==> config.mk <==
export PLATFORM = asap7
export DESIGN_NAME = pcs_tx_sequencer
export DESIGN_NICKNAME = d
export VERILOG_FILES = /design/src/rtl/pcs_tx_sequencer.sv
export SDC_FILE = /design/constraint.sdc
export NUM_CORES = 1
export LEC_CHECK = 0
export ABC_CLOCK_PERIOD_IN_PS = 210
export BUFFER_PORTS_ARGS = -buffer_cell BUFx4_ASAP7_75t_R
export CORE_UTILIZATION = 50
export CORNER = BC
export DETAILED_ROUTE_END_ITERATION = 16
export PLACE_DENSITY = 0.74
export SLEW_MARGIN = 20
export SYNTH_ARGS = -nofsm -noshare
export SYNTH_HDL_FRONTEND = slang
export SYNTH_SLANG_ARGS = --single-unit
==> constraint.sdc <==
# times in ps, capacitances in fF
create_clock -name clk -period 210 [get_ports clk]
set_input_delay 42 -clock clk [delete_from_list [all_inputs] [get_ports clk]]
set_output_delay 42 -clock clk [all_outputs]
set_load 0.5 [all_outputs]
==> src/rtl/pcs_tx_sequencer.sv <==
// pcs_tx_sequencer: GMII-style frame source for the pcs transmit path.
// Emits preamble, SFD, an incrementing payload and a fixed inter-packet gap.
// Frames launch only while the receive synchronizer reports lock.
// Losing lock mid-frame cuts the frame but still enforces the full gap.
module pcs_tx_sequencer #(
    parameter int PREAMBLE_LEN = 7,
    parameter int IPG_LEN      = 12
) (
    input  logic       clk,
    input  logic       RESET,
    input  logic       start,
    input  logic [7:0] frame_len,
    input  logic [7:0] seed,
    input  logic       force_err,
    input  logic       code_status,
    output logic       tx_en,
    output logic       tx_er,
    output logic [7:0] txd,
    output logic       busy,
    output logic       done,
    output logic       aborted
);

    localparam logic [7:0] PRE_LAST = 8'(PREAMBLE_LEN - 1);
    localparam logic [7:0] IPG_LAST = 8'(IPG_LEN - 1);

    typedef enum logic [2:0] {
        ST_IDLE     = 3'd0,
        ST_PREAMBLE = 3'd1,
        ST_SFD      = 3'd2,
        ST_DATA     = 3'd3,
        ST_IPG      = 3'd4
    } state_t;

    state_t     state_r;
    logic [7:0] cnt_r;
    logic [7:0] byte_val_r;
    logic [7:0] len_r;
    logic       err_r;
    logic       frame_ok_r;

    logic       accept_s;
    logic       abort_s;
    logic       last_data_s;
    logic       next_last_s;

    // A request is taken only with lock and a non-empty payload.
    assign accept_s = start && code_status && (frame_len != 8'h00);

    // Lock loss cuts the frame in any transmitting state; the gap ignores it.
    assign abort_s = !code_status &&
                     ((state_r == ST_PREAMBLE) || (state_r == ST_SFD) || (state_r == ST_DATA));

    // Byte position within the payload: current byte is last / next byte is last.
    assign last_data_s = (cnt_r == (len_r - 8'd1));
    assign next_last_s = ((cnt_r + 8'd1) == (len_r - 8'd1));

    // Frame sequencing; every output is loaded with the value for the next cycle.
    always_ff @(posedge clk) begin
        if (RESET) begin
            state_r    <= ST_IDLE;
            cnt_r      <= 8'h00;
            byte_val_r <= 8'h00;
            len_r      <= 8'h00;
            err_r      <= 1'b0;
            frame_ok_r <= 1'b0;
            tx_en      <= 1'b0;
            tx_er      <= 1'b0;
            txd        <= 8'h00;
            busy       <= 1'b0;
            done       <= 1'b0;
            aborted    <= 1'b0;
        end else begin
            done    <= 1'b0;
            aborted <= 1'b0;
            if (abort_s) begin
                state_r    <= ST_IPG;
                cnt_r      <= 8'h00;
                frame_ok_r <= 1'b0;
                tx_en      <= 1'b0;
                tx_er      <= 1'b0;
                txd        <= 8'h00;
                busy       <= 1'b1;
                aborted    <= 1'b1;
            end else begin
                case (state_r)
                    ST_IDLE: begin
                        if (accept_s) begin
                            state_r    <= ST_PREAMBLE;
                            cnt_r      <= 8'h00;
                            len_r      <= frame_len;
                            byte_val_r <= seed;
                            err_r      <= force_err;
                            frame_ok_r <= 1'b0;
                            tx_en      <= 1'b1;
                            tx_er      <= 1'b0;
                            txd        <= 8'h55;
                            busy       <= 1'b1;
                        end else begin
                            tx_en <= 1'b0;
                            tx_er <= 1'b0;
                            txd   <= 8'h00;
                            busy  <= 1'b0;
                        end
                    end
                    ST_PREAMBLE: begin
                        if (cnt_r == PRE_LAST) begin
                            state_r <= ST_SFD;
                            cnt_r   <= 8'h00;
                            txd     <= 8'hD5;
                        end else begin
                            cnt_r <= cnt_r + 8'd1;
                            txd   <= 8'h55;
                        end
                    end
                    ST_SFD: begin
                        state_r    <= ST_DATA;
                        cnt_r      <= 8'h00;
                        txd        <= byte_val_r;
                        tx_er      <= err_r && (len_r == 8'd1);
                        byte_val_r <= byte_val_r + 8'd1;
                    end
                    ST_DATA: begin
                        if (last_data_s) begin
                            state_r    <= ST_IPG;
                            cnt_r      <= 8'h00;
                            frame_ok_r <= 1'b1;
                            tx_en      <= 1'b0;
                            tx_er      <= 1'b0;
                            txd        <= 8'h00;
                        end else begin
                            cnt_r      <= cnt_r + 8'd1;
                            txd        <= byte_val_r;
                            tx_er      <= err_r && next_last_s;
                            byte_val_r <= byte_val_r + 8'd1;
                        end
                    end
                    ST_IPG: begin
                        if (cnt_r == IPG_LAST) begin
                            state_r <= ST_IDLE;
                            cnt_r   <= 8'h00;
                            busy    <= 1'b0;
                            done    <= frame_ok_r;
                        end else begin
                            cnt_r <= cnt_r + 8'd1;
                        end
                    end
                    default: begin
                        state_r <= ST_IDLE;
                        cnt_r   <= 8'h00;
                        tx_en   <= 1'b0;
                        tx_er   <= 1'b0;
                        txd     <= 8'h00;
                        busy    <= 1'b0;
                    end
                endcase
            end
        end
    end

endmodule

==> reports/metrics.cfg, run 1 <==
[outcome]
outcome=complete, but fails checks
failed_checks=negative setup slack

[floorplan]
core_um2=76.98
dieArea_um2=120.1
ios=34
start_util_pct=52.14
die_h_um=10.96
num_rows=32
die_w_um=10.96

[timing]
fin_crit_sh_pct=109.3
finalClockSkew_ps=4.524
slew_headroom_pct=84.28
timing.final.ws_setup_ps=-19.53
tns_ps=-406.1
fmax_ghz=4.357
period_minus_slack_ps=229.5
hold_viol_final=0
worst_pin_slew_ps=50.29
rsz0062_at_grt=true
maxSlewViolCount=0
finalSetupViolations=30

[setup_path]
crit_type=reg -> reg
worst_r2r_path_depth=8
cp_max_fo=6
worst_setup_path_start_kind=register
crit_required_ps=243
r2r_end=cnt_r[6]$_SDFFE_PP0P_
crit_path_end_kind=register
r2r-start=len_r[2]$_SDFFE_PP0P_
cp.arrival_ps=263
r2r_slack_ps=-20

[logic_synthesis]
yosys-top-cells-count=DFFHQNx1 (42), INVx1 (38), AO21x1 (23)
syn-num-nets=334
yosysWarnings=1
synthFlopType=DFFHQNx1
netlist_instances=313
netlist.area_leader.share_pct=30.51
seq_area_frac_synth_pct=30.51
synth_cell_types=43
synth.most_common_cell=DFFHQNx1
syn_area_per_cell_um2=0.1282
async_reset_ff_share_pct=0
ys_seq_elements=42
syn_area_um2=40.14
synth_top_area_cell=DFFHQNx1
netlist_top_cells_area=DFFHQNx1 (31%), AO21x1 (5.0%), OA211x2 (4.9%)

[power_and_ir_drop]
vdd_ir_drop_max_mv=9.819
p_int_w=0.001163
p_sw_share_pct=40.09
pwr-share-comb_pct=61.9
p_seq_share_pct=26.4
clkPwrFrac_pct=11.6
power_density_nw_per_um2=38650
p_leak_nw=35.09
p_total_w=0.001942
p_sw_w=0.0007787

[global_route]
grt_pass1_wl_um=1361
grt_max_degree=21
overflow=0
grt.total_usage_pct=8.604
first_global_vias=2941

[detailed_routing]
drc=0
drtIter0Drc=53
vias_per_cell=6.875
wl_per_cell_um=1.824
dr_wl_m4_um=81
wl_m2_um=338
vias=3128
drtPass1Iterations=4
postRouteAntennaNets=0
totalWireLength_um=830
maxUsedRoutingLayer=M5
m3WireLength_um=391

[final_layout]
antenna_cells=0
drive_gt1_share_pct=46.29
syn2layout_area_growth_pct=25.21
num-nets-final=411
stdcell_count=455
fin_area_um2=50.26

[placed_design]
port_buffers=33
dpl_cell_area_um2=48.20
dp_cells=440
place_hpwl_um=661.8
place.gp.congestion=0.5546
place_ws_ps=-20.83

[clock_network]
clockBufferDepth=2
root_buffer=BUFx2
cts_hold_buf=0
cts.sinks=42
cts_buffers=5
cts_tree=done
clock_latency_ps=43
h-tree-depth=2
clkTransAtPathRegs_ps=35

[min_path]
worstHoldPathCells=2
hold_start=RESET
hold_class=in -> reg
hold_path_end=byte_val_r[5]$_SDFFE_PP0P_

[run]
maxCapViolCount=0

-- critical path: stages (launching register included) --
cell	delay, ps
DFFHQNx1	49
BUFx6f	17
XNOR2x1	17
XNOR2x2	26
OA211x2	27
NAND2x1	11
OA31x2	27
OR2x2	20
AND4x2	25
-- cells by family after synthesis --
family                 after synthesis  synth area share (%)
AND/OR/NAND/NOR                    109                 27.64
AO/OA/AOI/OAI                       87                 25.57
buffers and inverters               56                 8.572
flip-flops                          42                 30.51
XOR/XNOR                            19                 7.701
-- cell type report --
| cell class | count | area (um2) |
|---|---|---|
| Timing Repair Buffer | 87 | 8.442 |
| Sequential cell | 42 | 12.26 |
| Fill cell | 402 | 26.73 |
| Inverter | 38 | 1.662 |
| Clock inverter | 2 | 0.4228 |
| Tap cell | 64 | 1.866 |
| Multi-Input combinational cell | 216 | 24.80 |
| Clock buffer | 6 | 0.8019 |
-- sequential cells by signal (all words and copies together) (netlist names) --
| name | cells |
|---|---|
| tx_en | 1 |
| busy | 1 |
| cnt_r | 8 |
| err_r | 1 |
| tx_er | 1 |
| byte_val_r | 8 |
| frame_ok_r | 1 |
| txd | 8 |
| done | 1 |
| aborted | 1 |
| len_r | 8 |
| state_r | 3 |
-- layout by cell type, fill, tap and decap left out, drive strengths merged --
cell type | Yosys | layout
BUF | 18 | 93
OA21 | 9 | 9
AOI21 | 5 | 5
NAND2 | 16 | 16
OAI22 | 4 | 4
AO21 | 26 | 26
NOR3 | 3 | 3
OA31 | 1 | 1
INV | 38 | 39
OR3 | 10 | 10
AND4 | 10 | 10
AND2 | 14 | 14
OA211 | 17 | 17
NAND3 | 2 | 2
OAI21 | 4 | 4
AO221 | 1 | 1
OA22 | 1 | 1
CKINVDC | 0 | 1
XNOR2 | 12 | 12
AND5 | 5 | 5
NOR2 | 14 | 14
OR2 | 9 | 9
OR4 | 5 | 5
AO32 | 10 | 10
XOR2 | 7 | 7
AO22 | 1 | 1
AOI22 | 1 | 1
DFFHQN | 42 | 42
AO31 | 2 | 3
AOI211 | 1 | 1
AOI221 | 4 | 4
AND3 | 21 | 21
-- worst max path at each step --
stage                                startpoint                         end  slack [ps]  cells past startpoint
after floorplan           cnt_r[2]$_SDFFE_PP0P_          tx_er$_SDFFE_PP0N_         -15                      7
after global placement    len_r[2]$_SDFFE_PP0P_       cnt_r[1]$_SDFFE_PP0P_         -18                      8
after detailed placement  len_r[2]$_SDFFE_PP0P_  byte_val_r[2]$_SDFFE_PP0P_         -21                      8
after CTS                 len_r[2]$_SDFFE_PP0P_         txd[3]$_SDFFE_PP0N_         -19                      9
after global routing      len_r[2]$_SDFFE_PP0P_       cnt_r[6]$_SDFFE_PP0P_         -24                      8
final                     len_r[2]$_SDFFE_PP0P_       cnt_r[6]$_SDFFE_PP0P_         -20                      8
-- metrics by stage --
stage	hold slack (ps)	util [%]
2_1_floorplan	39.65	-
3_3_place_gp	41.57	62.61
3_5_place_dp	41.78	62.61
4_1_cts	15.10	65.06
5_1_grt	15.82	65.28
6_report	16.07	65.28
-- timing repair --
item / in CTS / in global routing
gates resized for setup: 1 / 0
gates cloned: 1 / 0
setup buffers: 4 / 2
setup endpoints to repair: 30 / 30
pin swaps: 11 / 13
-- per-layer routing --
metal	GRT usage, %	up-vias
M1	-	1260
M2	20.33	1688
M3	16.92	157
M4	2.725	23
M5	1.794	0
M6	0	0
M7	0	-
-- power groups by stage --
stage | sequential [W] | clock [W] | combinational [W]
floorplan | 0.000520 | 0 | 0.000916
global placement | 0.000525 | 0 | 0.00115
detailed placement | 0.000526 | 0 | 0.00116
CTS | 0.000514 | 0.000228 | 0.00120
global route | 0.000520 | 0.000236 | 0.00125
finish | 0.000513 | 0.000226 | 0.00120
No activity file was read; power rests on OpenSTA's default activity.
==> run 2, diff against run 1 <==
--- a/config.mk
+++ b/config.mk
@@ -6,7 +6,7 @@
 export NUM_CORES = 1
 export LEC_CHECK = 0
 export ABC_CLOCK_PERIOD_IN_PS = 210
-export BUFFER_PORTS_ARGS = -buffer_cell BUFx4_ASAP7_75t_R
+export BUFFER_PORTS_ARGS = -buffer_cell BUFx2_ASAP7_75t_R
 export CORE_UTILIZATION = 50
 export CORNER = BC
 export DETAILED_ROUTE_END_ITERATION = 16
==> reports/metrics.cfg, run 2 (synthesized netlist as in run 1, its figures left out) <==
[setup_path]
crit_start=len_r[2]$_SDFFE_PP0P_
crit_path_end_kind=register
r2r_end=cnt_r[6]$_SDFFE_PP0P_
worst_r2r_path_depth=8
max_stage_delay_ps=52
worst_setup_path_start_kind=register
crit_required_ps=244
r2r_slack_ps=-22
cp.arrival_ps=266
cp_max_fo=6
r2r-start=len_r[2]$_SDFFE_PP0P_
endpoint=cnt_r[6]$_SDFFE_PP0P_
slowest_stage=DFFHQNx1
cp_cell_sequence=BUFx6f, XNOR2x1, XNOR2x2, OA211x2, NAND2x1, OA31x2, OR2x2, AND4x2
crit_type=reg -> reg

[detailed_routing]
totalWireLength_um=836
postRouteAntennaNets=0
drtPass1Iterations=4
drtIter0Drc=59
wl_per_cell_um=1.817
vias=3146
vias_per_cell=6.839
drc=0

[final_layout]
drive_gt1_share_pct=47.47
final_cell_mix=BUFx3 (55), DFFHQNx1 (40), INVx1 (38), BUFx2 (38), AO21x1 (23)
utilization_pct=64.38
multi_input_area_um2=24.58
seqCellArea_um2=12.28
syn2layout_area_growth_pct=23.46
layout_commonest_cell=BUFx3
num-nets-final=416
antenna_cells=0
fill_cells=396
fin_area_um2=49.56

[power_and_ir_drop]
p_total_w=0.001935
p_leak_nw=34.30
power_density_nw_per_um2=39040
vdd_ir_drop_max_mv=10.80

[timing]
fin_crit_sh_pct=110.7
fmax_ghz=4.303
period_minus_slack_ps=232.4
maxSlewViolCount=0
finalSetupViolations=30
timing.final.ws_setup_ps=-22.41
tns_ps=-527.7
slew_headroom_pct=77.28
worst_pin_slew_ps=72.70
hold_viol_final=0
rsz0062_at_grt=true
holdWs_ps=16.44
finalClockSkew_ps=4.279

[placed_design]
place.gp.congestion=0.5563
dpl_cell_area_um2=47.79
port_buffers=33
place_hpwl_um=659.7

[floorplan]
dieArea_um2=120.1
die_h_um=10.96
core_um2=76.98
ios=34
start_util_pct=52.14
num_rows=32
die_w_um=10.96

[run]
maxCapViolCount=0

[clock_network]
clkTransAtPathRegs_ps=35
root_buffer=BUFx2
clock_latency_ps=43
cts_buffers=5
cts.sinks=42
h-tree-depth=2
cts_tree=done
cts_hold_buf=0
clockBufferDepth=2

[global_route]
first_global_vias=2864
grt_max_degree=19
grt_pass1_wl_um=1366
grt.total_usage_pct=8.633
overflow=0

[outcome]
outcome=complete, but fails checks
failed_checks=negative setup slack

[min_path]
hold_class=in -> reg

[run 2: where the power goes]
group | switching [W] | internal, W
clock network | 0.000122 | 0.000106
registers | 0.0000716 | 0.000443
logic | 0.000586 | 0.000606
total | 0.000780 | 0.00115
[run 2: repair_timing]
action                     4_1_cts  5_1_grt
setup buffers                    3        2
resized for setup                2        1
pin swaps                       13        7
setup endpoints to repair       30       30
[run 2: critical path: cells and delay by family, from the launching register on]
kind                      cells  cell delay [ps]
AOI/OAI and AO/OA             2               53
buffers and inverters         1               17
DFF                           1               52
xor gates and xnor gates      2               44
and+or+nand+nor               3               55
[run 2: how the worst min path moves through the flow]
stage | startpoint | to | cells after the start
after floorplan | frame_ok_r$_SDFFE_PP0P_ | done$_SDFF_PP0_ | 2
after global placement | frame_ok_r$_SDFFE_PP0P_ | done$_SDFF_PP0_ | 2
after detailed placement | txd[2]$_SDFFE_PP0N_ | txd[2]$_SDFFE_PP0N_ | 1
after CTS | force_err | err_r$_SDFFE_PP0P_ | 2
after global routing | force_err | err_r$_SDFFE_PP0P_ | 2
final | force_err | err_r$_SDFFE_PP0P_ | 2
[run 2: stage by stage]
step | instances | worst slack [ps]
global placement | 447 | -19.70
finish | 460 | -22.41
global route | 460 | -26.96
floorplan | 313 | -14.52
detailed placement | 447 | -22.91
CTS | 458 | -22.08
[run 2: layout make-up]
cell class	instances	area share (%)
Clock inverter	2	0.8532
Tap cell	64	3.766
Clock buffer	6	1.618
Inverter	38	3.354
Timing Repair Buffer	93	16.03
Multi-Input combinational cell	215	49.60
Sequential cell	42	24.77
[run 2: layer usage]
metal	vias to the layer above	global-route usage, %	wire, um
M7	-	0	0
M6	0	0	0
M5	0	1.622	17
M4	27	2.193	82
M3	190	16.79	397
M2	1661	21.26	338
M1	1268	-	-
==> run 3, diff against run 2 <==
--- a/config.mk
+++ b/config.mk
@@ -5,6 +5,7 @@
 export SDC_FILE = /design/constraint.sdc
 export NUM_CORES = 1
 export LEC_CHECK = 0
+export ABC_AREA = 1
 export ABC_CLOCK_PERIOD_IN_PS = 210
 export BUFFER_PORTS_ARGS = -buffer_cell BUFx2_ASAP7_75t_R
 export CORE_UTILIZATION = 50
==> reports/metrics.cfg, run 3 <==
[outcome]
outcome=complete, but fails checks
failed_checks=negative setup slack

[final_layout]
drive_gt1_share_pct=41.51
layout_commonest_cell=BUFx3
num-nets-final=456
stdcell_count=502
utilization_pct=64.00
fin_area_um2=51.42
syn2layout_area_growth_pct=24.89
antenna_cells=0
final_cell_mix=BUFx3 (54), INVx1 (53), NOR2x1 (43)

[timing]
rsz0062_at_grt=true
finalClockSkew_ps=4.254
fmax_ghz=4.194
tns_ps=-698.6
slew_headroom_pct=73.05
fin_crit_sh_pct=113.5
period_minus_slack_ps=238.4
hold_viol_final=0
worst_pin_slew_ps=86.23
timing.final.ws_setup_ps=-28.42
finalSetupViolations=30
maxSlewViolCount=0

[detailed_routing]
vias_per_cell=6.090
totalWireLength_um=766
maxUsedRoutingLayer=M5
dr_wl_m4_um=51
drtPass1Iterations=2
vias=3057
m3WireLength_um=365
wl_per_cell_um=1.526
drtIter0Drc=73
postRouteAntennaNets=0
drc=0
wl_m2_um=326

[run]
maxCapViolCount=0

[power_and_ir_drop]
p_sw_w=0.0004999
p_int_w=0.0008263
vdd_ir_drop_max_mv=6.670
clkPwrFrac_pct=17.1
p_sw_share_pct=37.69
power_density_nw_per_um2=25790
pwr-share-comb_pct=51.3
p_leak_nw=35.12
p_seq_share_pct=31.7

[placed_design]
port_buffers=33
dp_cells=490
place_ws_ps=-31.38
dpl_cell_area_um2=49.78
place_hpwl_um=631.6
place.gp.congestion=0.5470

[clock_network]
cts_tree=done
clockBufferDepth=2
cts_buffers=5
clkTransAtPathRegs_ps=32
cts.sinks=42
clock_latency_ps=43
h-tree-depth=2
cts_hold_buf=0
root_buffer=BUFx2

[setup_path]
crit_type=reg -> reg
r2r_slack_ps=-28
crit_required_ps=243
cp.arrival_ps=271
worst_setup_path_start_kind=register
worst_r2r_path_depth=10
crit_path_end_kind=register
cp_max_fo=5

[logic_synthesis]
netlist_instances=345
synth_xor_area_share_pct=9.348
yosys-top-cells-count=INVx1 (54), NOR2x1 (43), DFFHQNx1 (42)
syn-num-nets=366
synthFlopType=DFFHQNx1
netlist.area_leader.share_pct=29.75
synth_adder_area_share_pct=0
synth_cell_types=31
synth_top_area_cell=DFFHQNx1
synth-compound-area-share_pct=23.34
seq_area_frac_synth_pct=29.75
ys_seq_elements=42
netlist_top_cells_area=DFFHQNx1 (30%), NOR2x1 (9.1%), XOR2x2 (8.2%)
async_reset_ff_share_pct=0
syn_area_per_cell_um2=0.1193
syn_area_um2=41.17
synth_comb_area_leader=simple AND/OR/NAND/NOR gates
yosysWarnings=1
synth.most_common_cell=INVx1
yosys.area_share.simple_pct=29.25

[floorplan]
core_um2=80.35
dieArea_um2=122.6
num_rows=33
ios=34
start_util_pct=51.24
die_w_um=11.07
die_h_um=11.07

[global_route]
overflow=0
grt.total_usage_pct=8.086
first_global_vias=2869
grt_pass1_wl_um=1286
grt_max_degree=16

[min_path]
worstHoldPathCells=2
hold_class=in -> reg

run 3: changes by cell type after synthesis, moves of 8 or more:
cell,before,now
OR2x2,9,1
AOI21x1,5,20
NOR2x1,13,43
OA211x2,17,3
XOR2x2,7,21
OA21x2,9,20
INVx1,38,54
OR3x1,9,0
NAND2x1,14,31
run 3: final timing paths:
path,startpoint,end
setup / recovery,len_r[1]$_SDFFE_PP0P_,tx_en$_SDFFE_PP0P_
hold / removal,force_err,err_r$_SDFFE_PP0P_
setup reg to reg,len_r[1]$_SDFFE_PP0P_,tx_en$_SDFFE_PP0P_
hold reg to reg,tx_en$_SDFFE_PP0P_,tx_en$_SDFFE_PP0P_
run 3: routing by layer:
metal / up-vias / global-route usage (%)
M1: 1294 / -
M4: 23 / 1.905
M2: 1610 / 19.11
M5: 0 / 2.526
M6: 0 / 0
M7: - / 0
M3: 130 / 15.78
run 3: repair_timing:
action | 4_1_cts | 5_1_grt
hold endpoints to repair | 0 | 0
pin swaps | 12 | 13
setup buffers | 1 | 3
resized for setup | 2 | 7
setup endpoints to repair | 30 | 30
run 3: cell type report:
cell class | count | area [um2]
multi-input cells | 237 | 25.69
inverters | 56 | 2.508
repair buffers | 93 | 8.004
flip-flops and latches | 42 | 12.28
well taps | 66 | 1.925
clock buffers | 6 | 0.8019
clock inverters | 2 | 0.2187
fillers | 444 | 28.93
run 3: metrics by stage:
| stage | total power (W) | hold slack, ps |
|---|---|---|
| 2_1_floorplan | 0.0009470 | 35.11 |
| 3_3_place_gp | 0.001097 | 37.03 |
| 3_5_place_dp | 0.001103 | 36.79 |
| 4_1_cts | 0.001324 | 10.69 |
| 5_1_grt | 0.001368 | 8.402 |
| 6_report | 0.001326 | 11.72 |
run 3: cells by family after synthesis:
| group | after synthesis |
|---|---|
| simple gates | 124 |
| compound gates | 89 |
| buf+inv | 66 |
| flops | 42 |
| xor+xnor | 24 |
run 3: power groups by stage:
stage	sequential [W]	clock (W)	combinational, W
finish	0.000420	0.000226	0.000680
detailed placement	0.000432	0	0.000671
global route	0.000423	0.000237	0.000707
floorplan	0.000429	0	0.000518
global placement	0.000431	0	0.000665
CTS	0.000420	0.000227	0.000676
run 3: worst max-delay path, stage by stage (launching register included):
cell and delay (ps):
DFFHQNx2 54, BUFx3 19, XOR2x2 21, AND2x2 16, OA21x2 17, NAND2x1 8
NOR2x1 12, AOI21x1 25, NOR2x2 16, AO21x2 27, AOI21x1 12
